**src/rtl/pipe_skid_reg.sv**
```systemverilog
// Elastic pipeline register with a 2-entry skid buffer, flush and occupancy output.
// Define PIPE_CLR_DATA_EN to zero held payloads on rst/flush and to read bubbles as zero.
module pipe_skid_reg #(
    parameter int DATA_W = 32
) (
    input  logic              clk,
    input  logic              rst,
    input  logic              flush,
    input  logic              in_valid,
    output logic              in_ready,
    input  logic [DATA_W-1:0] in_data,
    output logic              out_valid,
    input  logic              out_ready,
    output logic [DATA_W-1:0] out_data,
    output logic [1:0]        count
);

    typedef enum logic [1:0] {
        EMPTY = 2'd0,
        ONE   = 2'd1,
        TWO   = 2'd2
    } state_t;

    state_t            state;
    logic              in_ready_q;
    logic              out_valid_q;
    logic [1:0]        count_q;
    logic [DATA_W-1:0] main_q;
    logic [DATA_W-1:0] skid_q;

    logic in_fire;
    logic out_fire;
    logic main_load;
    logic main_from_skid;
    logic skid_load;

    // Handshake qualifiers use only flops, so neither ready nor valid has a comb path through this stage.
    assign in_fire  = in_valid & in_ready_q;
    assign out_fire = out_valid_q & out_ready;

    always_comb begin
        main_load      = 1'b0;
        main_from_skid = 1'b0;
        skid_load      = 1'b0;
        if (!rst && !flush) begin
            unique case (state)
                EMPTY: main_load = in_fire;
                ONE: begin
                    main_load = in_fire & out_fire;
                    skid_load = in_fire & ~out_fire;
                end
                TWO: begin
                    main_load      = out_fire;
                    main_from_skid = 1'b1;
                end
                default: ;
            endcase
        end
    end

    // Control state and registered status outputs live in one FSM block.
    // NOTE: sequential state uses <= so every flop samples pre-edge values regardless of statement order.
    always_ff @(posedge clk) begin
        if (rst || flush) begin
            state       <= EMPTY;
            in_ready_q  <= 1'b1;
            out_valid_q <= 1'b0;
            count_q     <= 2'd0;
        end else begin
            unique case (state)
                EMPTY: begin
                    if (in_fire) begin
                        state       <= ONE;
                        out_valid_q <= 1'b1;
                        count_q     <= 2'd1;
                    end
                end
                ONE: begin
                    if (in_fire && !out_fire) begin
                        state      <= TWO;
                        in_ready_q <= 1'b0;
                        count_q    <= 2'd2;
                    end else if (!in_fire && out_fire) begin
                        state       <= EMPTY;
                        out_valid_q <= 1'b0;
                        count_q     <= 2'd0;
                    end
                end
                TWO: begin
                    if (out_fire) begin
                        state      <= ONE;
                        in_ready_q <= 1'b1;
                        count_q    <= 2'd1;
                    end
                end
                default: begin
                    state       <= EMPTY;
                    in_ready_q  <= 1'b1;
                    out_valid_q <= 1'b0;
                    count_q     <= 2'd0;
                end
            endcase
        end
    end

`ifdef PIPE_CLR_DATA_EN
    always_ff @(posedge clk) begin
        if (rst || flush) begin
            main_q <= '0;
            skid_q <= '0;
        end else begin
            if (main_load) main_q <= main_from_skid ? skid_q : in_data;
            if (skid_load) skid_q <= in_data;
        end
    end

    assign out_data = out_valid_q ? main_q : '0;
`else
    // NOTE: payload flops carry no reset; the valid state alone says whether their contents mean anything.
    always_ff @(posedge clk) begin
        if (main_load) main_q <= main_from_skid ? skid_q : in_data;
        if (skid_load) skid_q <= in_data;
    end

    assign out_data = main_q;
`endif

    assign in_ready  = in_ready_q;
    assign out_valid = out_valid_q;
    assign count     = count_q;

endmodule

```
**config.mk**
```make
export PLATFORM = ihp-sg13g2
export DESIGN_NAME = pipe_skid_reg
export DESIGN_NICKNAME = d
export VERILOG_FILES = /design/src/rtl/pipe_skid_reg.sv
export SDC_FILE = /design/constraint.sdc
export NUM_CORES = 1
export LEC_CHECK = 0
export BUFFER_PORTS_ARGS = -buffer_cell sg13g2_buf_4
export CORE_MARGIN = 20
export CORE_UTILIZATION = 25
export CTS_BUF_LIST = sg13g2_buf_2 sg13g2_buf_4 sg13g2_buf_8
export CTS_CLUSTER_SIZE = 8
export DETAILED_ROUTE_END_ITERATION = 8
export HOLD_SLACK_MARGIN = 0.02
export PLACE_DENSITY_LB_ADDON = 0.15
export SETUP_SLACK_MARGIN = 0.2
export SLEW_MARGIN = 20
export SYNTH_ARGS = -nofsm -noshare
export SYNTH_HDL_FRONTEND = slang
export SYNTH_SLANG_ARGS = --single-unit
export TNS_END_PERCENT = 5
```
**constraint.sdc**
```tcl
create_clock -name clk -period 1.3 [get_ports clk]
set_input_delay 0.065 -clock clk [delete_from_list [all_inputs] [get_ports clk]]
set_output_delay 0.065 -clock clk [all_outputs]
set_load 0.05 [all_outputs]
```
**ihp-sg13g2_excerpts/config.mk**
```make
# From ihp-sg13g2/config.mk (excerpt)
# A value set with ?= is a default, which the design's own settings replace.
export DONT_USE_CELLS += \
sg13g2_lgcp_1 \
sg13g2_sighold \
sg13g2_slgcp_1 \
sg13g2_dfrbp_2
export CORE_MARGIN ?= 17.5
export PLACE_DENSITY ?= 0.65
export MIN_ROUTING_LAYER    ?= Metal2
export MAX_ROUTING_LAYER    ?= Metal5
```
**ihp-sg13g2_excerpts/tech.lef**
```lef
# From ihp-sg13g2/lef/sg13g2_tech.lef (excerpt)
LAYER Metal2
  TYPE ROUTING ;
  DIRECTION VERTICAL ;
  PITCH 0.48 ;
  WIDTH 0.20 ;
END Metal2
LAYER Metal3
  TYPE ROUTING ;
  DIRECTION HORIZONTAL ;
  PITCH 0.42 ;
  WIDTH 0.20 ;
END Metal3
LAYER Metal4
  TYPE ROUTING ;
  DIRECTION VERTICAL ;
  PITCH 0.48 ;
  WIDTH 0.20 ;
END Metal4
LAYER Metal5
  TYPE ROUTING ;
  DIRECTION HORIZONTAL ;
  PITCH 0.42 ;
  WIDTH 0.20 ;
END Metal5
# From ihp-sg13g2/lef/sg13g2_stdcell.lef (excerpt)
SITE CoreSite
  CLASS CORE ;
  SIZE 0.48 BY 3.78 ;
END CoreSite
```
**ihp-sg13g2_excerpts/setRC.tcl**
```tcl
# From ihp-sg13g2/setRC.tcl (excerpt)
# kohm/um and pF/um, for estimates until the routed wires are extracted.
set_layer_rc -layer Metal2 -resistance 2.53519E-03 -capacitance 1.69121E-04
set_layer_rc -layer Metal3 -resistance 1.54329E-03 -capacitance 1.82832E-04
set_layer_rc -layer Metal4 -resistance 6.31424E-04 -capacitance 1.66454E-04
set_layer_rc -layer Metal5 -resistance 6.84051E-04 -capacitance 8.57431E-05
set_wire_rc -signal -resistance 2.07259E-03 -capacitance 1.73072E-04
set_wire_rc -clock -resistance 2.48603E-03 -capacitance 1.44812E-04
```
**ihp-sg13g2_excerpts/cells.lib**
```liberty
/* Parts of the Liberty data used for synthesis and timing (excerpt, values as in the source). It
   holds, for a selection of cell families, the type with the most total area after synthesis of run
   1. It also covers part of the worst setup path after layout of run 1. Some of that path's arcs
   have their delay table, in full. Everything else is left out. */
/* ihp-sg13g2/lib/sg13g2_stdcell_typ_1p20V_25C.lib */
library (sg13g2_stdcell_typ_1p20V_25C) {
  delay_model : table_lookup;
  capacitive_load_unit (1,pf);
  leakage_power_unit : "1pW";
  time_unit : "1ns";
  voltage_unit : "1V";
  nom_temperature : 25;
  nom_voltage : 1.2;
  operating_conditions (sg13g2_stdcell_typ_1p20V_25C) {
    process : 1;
    temperature : 25;
    voltage : 1.2;
  }
  lu_table_template (TIMING_DELAY_7x7ds1) {
    variable_1 : input_net_transition;
    variable_2 : total_output_net_capacitance;
  }
  cell (sg13g2_buf_16) {
    area : 45.36;
    cell_leakage_power : 1385.39;
    pin (X) {
      direction : "output";
      function : "A";
    }
    pin (A) {
      direction : "input";
      capacitance : 0.0170499;
    }
  }
  cell (sg13g2_dfrbpq_1) {
    area : 48.9888;
    cell_leakage_power : 510.516;
    pin (Q) {
      direction : "output";
      function : "IQ";
    }
    pin (CLK) {
      direction : "input";
      capacitance : 0.00276968;
    }
    pin (D) {
      direction : "input";
      capacitance : 0.00141962;
    }
    pin (RESET_B) {
      direction : "input";
      capacitance : 0.00508666;
    }
    ff (IQ,IQN) {
      clear : "RESET_B'";
      clocked_on : "CLK";
      next_state : "D";
    }
  }
  cell (sg13g2_dfrbpq_2) {
    area : 50.8032;
    pin (Q) {
      direction : "output";
      function : "IQ";
      timing () {
        related_pin : "CLK";
        timing_sense : non_unate;
        timing_type : rising_edge;
        cell_fall (TIMING_DELAY_7x7ds1) {
          index_1 ("0.0186, 0.0966, 0.174, 0.3294, 0.6408, 1.263, 2.5074");
          index_2 ("0.001, 0.0468, 0.078, 0.1296, 0.216, 0.36, 0.6");
          values ( \
            "0.166796, 0.229169, 0.264228, 0.321604, 0.417295, 0.576601, 0.841756", \
            "0.204373, 0.266674, 0.301771, 0.359087, 0.454836, 0.614001, 0.879566", \
            "0.229688, 0.291984, 0.327085, 0.384473, 0.480137, 0.639458, 0.904642", \
            "0.266348, 0.328652, 0.363775, 0.42114, 0.516847, 0.676008, 0.941281", \
            "0.317347, 0.379652, 0.414753, 0.472102, 0.567793, 0.727, 0.992259", \
            "0.386113, 0.448498, 0.483598, 0.540978, 0.636648, 0.795895, 1.06114", \
            "0.47277, 0.535037, 0.570129, 0.627507, 0.723248, 0.882508, 1.14765" \
          );
        }
      }
    }
    pin (CLK) {
      direction : "input";
      capacitance : 0.00277906;
    }
    pin (D) {
      direction : "input";
      capacitance : 0.00142328;
    }
    pin (RESET_B) {
      direction : "input";
      capacitance : 0.00513072;
    }
    ff (IQ,IQN) {
      clear : "RESET_B'";
      clocked_on : "CLK";
      next_state : "D";
    }
  }
  cell (sg13g2_inv_2) {
    area : 7.2576;
    pin (Y) {
      direction : "output";
      function : "!(A)";
      timing () {
        related_pin : "A";
        timing_sense : negative_unate;
        timing_type : combinational;
        cell_rise (TIMING_DELAY_7x7ds1) {
          index_1 ("0.0186, 0.0966, 0.174, 0.3294, 0.6408, 1.263, 2.5074");
          index_2 ("0.001, 0.0468, 0.078, 0.1296, 0.216, 0.36, 0.6");
          values ( \
            "0.0178818, 0.0843021, 0.127549, 0.198992, 0.318416, 0.517816, 0.849262", \
            "0.0336635, 0.126716, 0.171697, 0.243441, 0.362913, 0.562381, 0.893961", \
            "0.0413265, 0.160105, 0.210484, 0.285225, 0.40538, 0.604393, 0.936297", \
            "0.0504743, 0.212087, 0.275556, 0.362528, 0.490817, 0.692684, 1.02415", \
            "0.0607632, 0.287058, 0.372857, 0.486796, 0.641531, 0.862875, 1.20346", \
            "0.0707555, 0.383972, 0.507, 0.661913, 0.86813, 1.14253, 1.5285", \
            "0.0768273, 0.504002, 0.678295, 0.903117, 1.18919, 1.56176, 2.05379" \
          );
        }
      }
    }
    pin (A) {
      direction : "input";
      capacitance : 0.00567488;
    }
  }
  cell (sg13g2_mux2_1) {
    area : 18.144;
    cell_leakage_power : 246.339;
    pin (X) {
      direction : "output";
      function : "(!S*A0)+(S*A1)";
    }
    pin (A0) {
      direction : "input";
      capacitance : 0.00278055;
    }
    pin (A1) {
      direction : "input";
      capacitance : 0.00288461;
    }
    pin (S) {
      direction : "input";
      capacitance : 0.00505031;
    }
  }
}
```
* Use of the excerpt's cells after synthesis of run 1 *
cells by type
  cell type                      number  area (um2)
  dfrbpq_1                       68      3331.2
  mux2_1                         96      1741.8
  buf_16                         6       272.2
  inv_2                          1       7.3
  types not in the excerpt (17)  37      384.7
  all cells                      208     5737.1

* Cell delays on the worst setup path of the routed design of run 1 *
With extracted wires. A load is pins plus wire; the timer also models wire resistance, so a delay can differ from the table's value at that load.

start of the path
  path kind = register to register
  clock arrival at the launching flip-flop = 0.2258 ns

arcs
  cell type  pins      edge in and out  wire delay to the input (ns)  input transition (ns)  fanout  load capacitance (pF)  arc delay (ns)  output arrival (ns)
  dfrbpq_2   CLK to Q  rise to fall     0.0000                        0.0288                 4       0.0131                 0.1881          0.4139
  nand3b_1   A_N to Y  fall to fall     0.0001                        0.0332                 3       0.0168                 0.1795          0.5935
  inv_2      A to Y    fall to rise     0.0001                        0.1600                 2       0.0089                 0.0596          0.6532
  and4_2     A to X    rise to rise     0.0001                        0.0475                 2       0.0265                 0.2092          0.8625
  buf_8      A to X    rise to rise     0.0004                        0.0874                 4       0.0375                 0.1034          0.9663
  buf_8      A to X    rise to rise     0.0009                        0.0338                 8       0.0604                 0.0860          1.0532
  mux2_1     S to X    rise to fall     0.0013                        0.0422                 1       0.0021                 0.1519          1.2063

end of the path
  arrival = 1.2064 ns
  data required time = 1.4127 ns
  slack = 0.2064 ns

==> results of run 1 <==
state kept, by name, summed over array words and instances, names as in the netlist:
signal	flops
out_data	32
skid_q	32
count	2
in_ready	1
out_valid	1
critical path, stage by stage (launching register included):
cell      delay, ns
dfrbpq_2       0.19
nand3b_1       0.18
inv_2          0.06
and4_2         0.21
buf_8          0.10
buf_8          0.09
mux2_1         0.15
per-stage QoR:
stage / hold WS [ns] / instance area (um2)
global placement: 0.2638 / 7127
floorplan: 0.1927 / 6232
finish: 0.03800 / 8294
CTS: 0.02010 / 8023
detailed placement: 0.2638 / 7127
global route: 0.02095 / 8294
final timing paths:
| kind | to | depth (start not counted) | start | slack (ns) |
|---|---|---|---|---|
| max | skid_q[16] | 6 | count[1] | 0.21 |
| min | skid_q[27] | 2 | in_data[27] | 0.04 |
| max reg2reg | skid_q[16] | 6 | count[1] | 0.21 |
| min reg2reg | skid_q[24] | 1 | skid_q[24] | 0.32 |
power groups by stage:
stage                     logic, W  clock network (W)  registers, W
after global placement     0.00112                  0       0.00358
after CTS                  0.00117            0.00172       0.00356
final                      0.00117            0.00164       0.00355
after detailed placement   0.00112                  0       0.00359
after floorplan           0.000342                  0       0.00392
after global routing       0.00124            0.00179       0.00360
routing by layer:
metal	GRT usage	share of wire	vias to the layer above
Metal2	0.08371	0.48	869
Metal5	0	0	-
Metal4	0	0.0025	0
Metal1	-	-	1150
Metal3	0.07332	0.51	9
area by class of cell:
cell class              instances  area, um2
clock buffers                  20      428.2
clock inverters                12      65.32
fillers                      1378      14000
inverters                       3      18.14
multi-input cells             123       2012
flip-flops and latches         68       3339
tie cells                      68      493.5
repair buffers                131       1938
cells by family after synthesis:
family / share of synthesized area
AO/OA/AOI/OAI: 0.01708
multiplexers: 0.3036
AND/OR/NAND/NOR: 0.02815
other: 0.001265
buffers and inverters: 0.06926
flip-flops: 0.5806
timing repair:
| action | 4_1_cts | 5_1_grt |
|---|---|---|
| hold buffers | 19 | 3 |
| endpoints found under the hold margin | 19 | 3 |
| setup buffers | 2 | 18 |
| gates resized for setup | 12 | 7 |
| pin swaps | 2 | 3 |
| setup endpoints to repair | 49 | 54 |
cell usage after synthesis (all sizes together):
cell type / number
o21ai: 2
nor2b: 2
a21oi: 6
or2: 2
tiehi: 1
nand2b: 1
nor3: 2
buf: 13
and4: 1
nand3b: 1
mux2: 96
nand3: 3
a21o: 2
inv: 3
nor2: 3
nand2: 2
dfrbpq: 68
==> summary.md, run 1 <==
| Metric | Value |
|---|---|
| Status | `complete, but fails checks` |
| Failing checks | `fanout limit` |
| Cells after Synth | `208` |
| Largest area contributor in the synthesized netlist | `dfrbpq_1` |
| Num rows | `39` |
| Most common cell after layout, fill and taps aside | `mux2_1` |
| DRC | `0` |
| Vias in the first global route | `2290` |
| Number of inserted diodes | `0` |
| Metal2 wire length | `4.853 mm` |
| Required @ worst endpoint | `1.41 ns` |
| Setup slack at placement | `0.1311 ns` |
| Most frequent cells in the layout | `mux2_1 (96), buf_4 (77), tiehi (68), dfrbpq_1 (64), buf_8 (24)` |
| Core ar. | `22290 um2` |
| Yosys warns | `1` |
| Slew Viols, Final | `0` |
| Dpl hpwl | `7.403 mm` |
| Number of port buffers | `72` |
| Leakage | `941.3 nW` |
| Seq pwr share | `0.558` |
| All-Layer GR Usage | `0.03907` |
| VDD IR-drop max | `7.387 mV` |
| CTS tree | `done` |
| Initial antenna violation count | `0` |
| Crit path DAT | `1.21 ns` |
| H-tree depth | `4` |
| Cell Pwr Density | `767.5 nW/um2` |
| Synth Cell Area | `5737 um2` |
| Non-Filler Instances | `425` |
| Clock Latency Late Sink | `0.23 ns` |
| Vias/cell | `4.772` |
| Setup Total Neg Slack | `0 ns` |
| Max Cap Viol | `0` |
| Psw | `0.001357 W` |
| Initial Util | `0.2574` |
| Num tapcells | `0` |
| Die height | `191.5 um` |
| Share of cells above drive strength 1 | `0.2753` |
| Part of the power in the clock network | `0.258` |
| Slew HR | `0.9362` |
| Top post-synthesis cells by area | `dfrbpq_1 (58%), mux2_1 (30%), buf_16 (4.7%)` |
| Worst Setup Path Type | `flip-flop to flip-flop` |
| # nets final | `449` |
| Final Setup Violations | `0` |
| Die ar. | `36670 um2` |
| First-pass GRT wire length | `15.27 mm` |
| Utilization after layout | `0.3721` |
| Fin crit period | `1.094 ns` |
| Yosys cell types | `21` |
| Area growth from synthesis to layout | `44.56%` |
| Post-DRT Antenna Nets | `0` |
| Clock tree buffer depth | `2` |
| Drt pass-1 iters | `4` |
| Internal | `0.005007 W` |
| Worst setup EP type | `flip-flop` |
| Gp weighted congestion | `0.5118` |
| Combinational power share | `0.183` |
| RSZ-0062 raised after global routing | `true` |
| Sink Count | `68` |
| CTS Root Cell | `buf_8` |
| CP max FO | `8` |
| Num CTS Buffers | `17` |
| Worst-Margin Slew | `0.1600 ns` |
| IO Count | `73` |
| Pwr Total | `0.006365 W` |
| Placed cells | `351` |
| GRT overflow | `0` |
| Sw frac | `0.2132` |
| Final hold vios | `0` |
| Average cell area after synthesis | `27.58 um2` |
| Period utilisation layout | `0.8412` |
| Reg clk slew, reported paths | `0.03 ns` |
| Max Fclk | `914.4 MHz` |
| Via count | `2028` |
| Pin count of the biggest net entering global routing | `17` |
| Worst min path class | `input pin to flip-flop` |
| Final WS setup | `0.2064 ns` |
| Metal3 routed WL | `5.177 mm` |
| Metal4 WL | `25 um` |
| Starting DRT DRC Count | `45` |
| Routed len/inst | `23.66 um` |
| WL final | `10.06 mm` |
| Clock skew | `0.005765 ns` |
| Critical Path Start Type | `flip-flop` |
| Max-fanout violation count | `1` |
| Flops & latches, synth | `68` |
| DIE WIDTH | `191.5 um` |
| Post-synthesis sequential area ratio | `0.5806` |
| Share of the synthesized area in the top cell type | `0.5806` |
Note: power is estimated with default switching activity, not from simulation.
==> inputs of run 2 (changes only) <==
--- a/config.mk
+++ b/config.mk
@@ -5,6 +5,7 @@
 export SDC_FILE = /design/constraint.sdc
 export NUM_CORES = 1
 export LEC_CHECK = 0
+export ABC_AREA = 1
 export BUFFER_PORTS_ARGS = -buffer_cell sg13g2_buf_4
 export CORE_MARGIN = 20
 export CORE_UTILIZATION = 25
==> constraint.sdc (replaced) <==
create_clock -name clk -period 1.08 [get_ports clk]
set_input_delay 0.054 -clock clk [delete_from_list [all_inputs] [get_ports clk]]
set_output_delay 0.054 -clock clk [all_outputs]
set_load 0.05 [all_outputs]
==> summary.md, run 2 <==
| Metric | Value |
|---|---|
| Yosys warns | `1` |
| # nets final | `612` |
| Worst-Margin Slew | `0.1372 ns` |
| Crit path DAT | `1.13 ns` |
| Worst setup EP type | `flip-flop` |
| Top post-synthesis cells by area | `dfrbpq_1 (59%), o21ai_1 (16%), nand2_1 (14%)` |
| Most common cell after layout, fill and taps aside | `o21ai_1` |
| Max Fclk | `958.4 MHz` |
| Sink Count | `68` |
| Share of the synthesized area in the top cell type | `0.5930` |
| Worst r2r src | `count[1]` |
| Combinational power share | `0.171` |
| Final WS setup | `0.03654 ns` |
| Metal4 WL | `98 um` |
| Pwr Total | `0.007356 W` |
| Dpl hpwl | `8.488 mm` |
| Pin count of the biggest net entering global routing | `17` |
| All-Layer GR Usage | `0.04391` |
| GRT overflow | `0` |
| H-tree depth | `4` |
| Leakage | `850.9 nW` |
| Fin area | `8871 um2` |
| Vias/cell | `4.629` |
| Metal3 routed WL | `4.948 mm` |
| DRC | `0` |
| Core ar. | `21440 um2` |
| Sw frac | `0.2194` |
| Cells after Synth | `347` |
| Seq pwr share | `0.569` |
| Num tapcells | `0` |
| Crit Reg-Reg Endpoint | `out_data[16]` |
| Placed cells | `502` |
| Setup crit start | `count[1]` |
| Num CTS Buffers | `17` |
| Flops & latches, synth | `68` |
| Share of cells above drive strength 1 | `0.2564` |
| Initial Util | `0.2620` |
| Reg clk slew, reported paths | `0.03 ns` |
| Number of port buffers | `72` |
| Required @ worst endpoint | `1.17 ns` |
| Cell Pwr Density | `829.3 nW/um2` |
| Average cell area after synthesis | `16.19 um2` |
| Synth Flop Type | `dfrbpq_1` |
| Post-DRT Antenna Nets | `0` |
| CP max FO | `6` |
| Largest area contributor in the synthesized netlist | `dfrbpq_1` |
| Critical Path Start Type | `flip-flop` |
| Starting DRT DRC Count | `72` |
| Slew HR | `0.9453` |
| Area growth from synthesis to layout | `57.91%` |
| Initial antenna violation count | `0` |
| Part of the power in the clock network | `0.259` |
| Drt pass-1 iters | `4` |
| Setup Total Neg Slack | `0 ns` |
| Setup slack at placement | `-0.01982 ns` |
| Synth Cell Area | `5617 um2` |
| Clock skew | `0.002712 ns` |
| DIE WIDTH | `189.9 um` |
| Slew Viols, Final | `0` |
| Yosys cell types | `16` |
| R2R cell count | `10` |
| Via count | `2708` |
| Failing checks | `fanout limit` |
| R2R Setup Slk | `0.04 ns` |
| Most frequent cells in the layout | `o21ai_1 (99), nand2_1 (98), buf_4 (78), tiehi (68), dfrbpq_1 (64)` |
| Commonest cells in the netlist | `nand2_1 (106), o21ai_1 (99), dfrbpq_1 (68)` |
| Internal | `0.005741 W` |
| CTS Root Cell | `buf_8` |
| Gp weighted congestion | `0.4997` |
| Worst Setup Path Type | `flip-flop to flip-flop` |
| Number of inserted diodes | `0` |
| Final Setup Violations | `0` |
| Vias in the first global route | `2897` |
| Max Cap Viol | `0` |
| WL final | `11.21 mm` |
| Period utilisation layout | `0.9662` |
| Fin crit period | `1.043 ns` |
| Status | `complete, but fails checks` |
| Psw | `0.001614 W` |
| Worst min path class | `input pin to flip-flop` |
| Area of placed instances | `7236 um2` |
| Critical Path End | `out_data[16]` |
| Clock Latency Late Sink | `0.23 ns` |
| Num rows | `38` |
| Die height | `189.9 um` |
| Clock tree buffer depth | `2` |
| Max-fanout violation count | `1` |
| First-pass GRT wire length | `17.76 mm` |
| Final-layout fill cell count | `1339` |
| Post-synthesis sequential area ratio | `0.5930` |
| CTS tree | `done` |
| IO Count | `73` |
| Die ar. | `36060 um2` |
| VDD IR-drop max | `13.49 mV` |
| RSZ-0062 raised after global routing | `true` |
| Non-Filler Instances | `585` |
| Metal2 wire length | `6.161 mm` |
| Final hold vios | `0` |
| Routed len/inst | `19.16 um` |
| Count leader, synth | `nand2_1` |
## run 2: changes by cell type in the layout (fill, tap and decap cells not counted), sizes merged, moves of 2 or more
cell	before	now
o21ai	2	99
mux2	96	0
buf	129	152
a21o	2	0
dlygate4sd3	22	28
nor2b	2	0
nor3	2	0
or2	2	0
a21oi	6	2
nand2	2	107
nand3	3	5
inv	15	50
## run 2: worst min path at each step
stage | cells after the start | slack (ns) | from | end
global placement | 3 | 0.25 | in_data[20] | skid_q[20]
CTS | 3 | 0.02 | in_data[1] | skid_q[1]
detailed placement | 3 | 0.25 | in_data[17] | skid_q[17]
floorplan | 2 | 0.18 | in_data[0] | skid_q[0]
finish | 3 | 0.02 | in_data[22] | skid_q[22]
global route | 3 | 0.03 | in_data[19] | skid_q[19]
## run 2: cell families (layout without fill, tap and decap cells)
kind of cell,count (synthesis),in the layout,share of synthesized area
other cells,1,68,0.001292
buf+inv,59,230,0.08430
flops,68,68,0.5930
compound gates,102,102,0.1650
simple gates,117,117,0.1563
## run 2: critical path: stages, from the launching register on
cell and delay, ns:
dfrbpq_2 0.20, inv_2 0.04, nor2_2 0.06, buf_1 0.08, inv_1 0.03, nand2_1 0.04
nand3_1 0.10, buf_4 0.13, buf_16 0.09, buf_8 0.07, o21ai_1 0.09
## run 2: area by class of cell
cell class	count	area (um2)	share of cell area
flip-flops and latches	68	3339	0.3764
clock inverters	12	65.32	0.007363
repair buffers	163	2526	0.2847
tie cells	68	493.5	0.05564
inverters	38	212.3	0.02393
multi-input cells	219	1834	0.2068
clock buffers	17	401.0	0.04520
## run 2: repair_timing
action                                 4_1_cts  5_1_grt
endpoints found under the hold margin       25        3
hold buffers                                25        3
setup endpoints to repair                   65       66
setup buffers                               18        8
pin swaps                                    8       30
cloned                                       0        0
gates resized for setup                     43       35
## run 2: metrics by stage
stage               hold slack [ns]    util
floorplan                    0.1767       -
global placement             0.2493  0.3371
detailed placement           0.2541  0.3375
CTS                         0.02038  0.3995
global route                0.02633  0.4137
finish                      0.02461  0.4137
## run 2: power groups by stage
stage	Combinational [W]	Sequential, W	Clock, W
detailed placement	0.00115	0.00422	0
global route	0.00137	0.00423	0.00210
CTS	0.00125	0.00419	0.00197
finish	0.00126	0.00419	0.00191
global placement	0.00114	0.00421	0
floorplan	0.000313	0.00456	0
## run 2: layer usage
layer	share of wire	up-vias	track usage
Metal5	0	-	0
Metal4	0.0087	0	0
Metal3	0.44	16	0.07333
Metal2	0.55	1116	0.1058
Metal1	-	1576	-
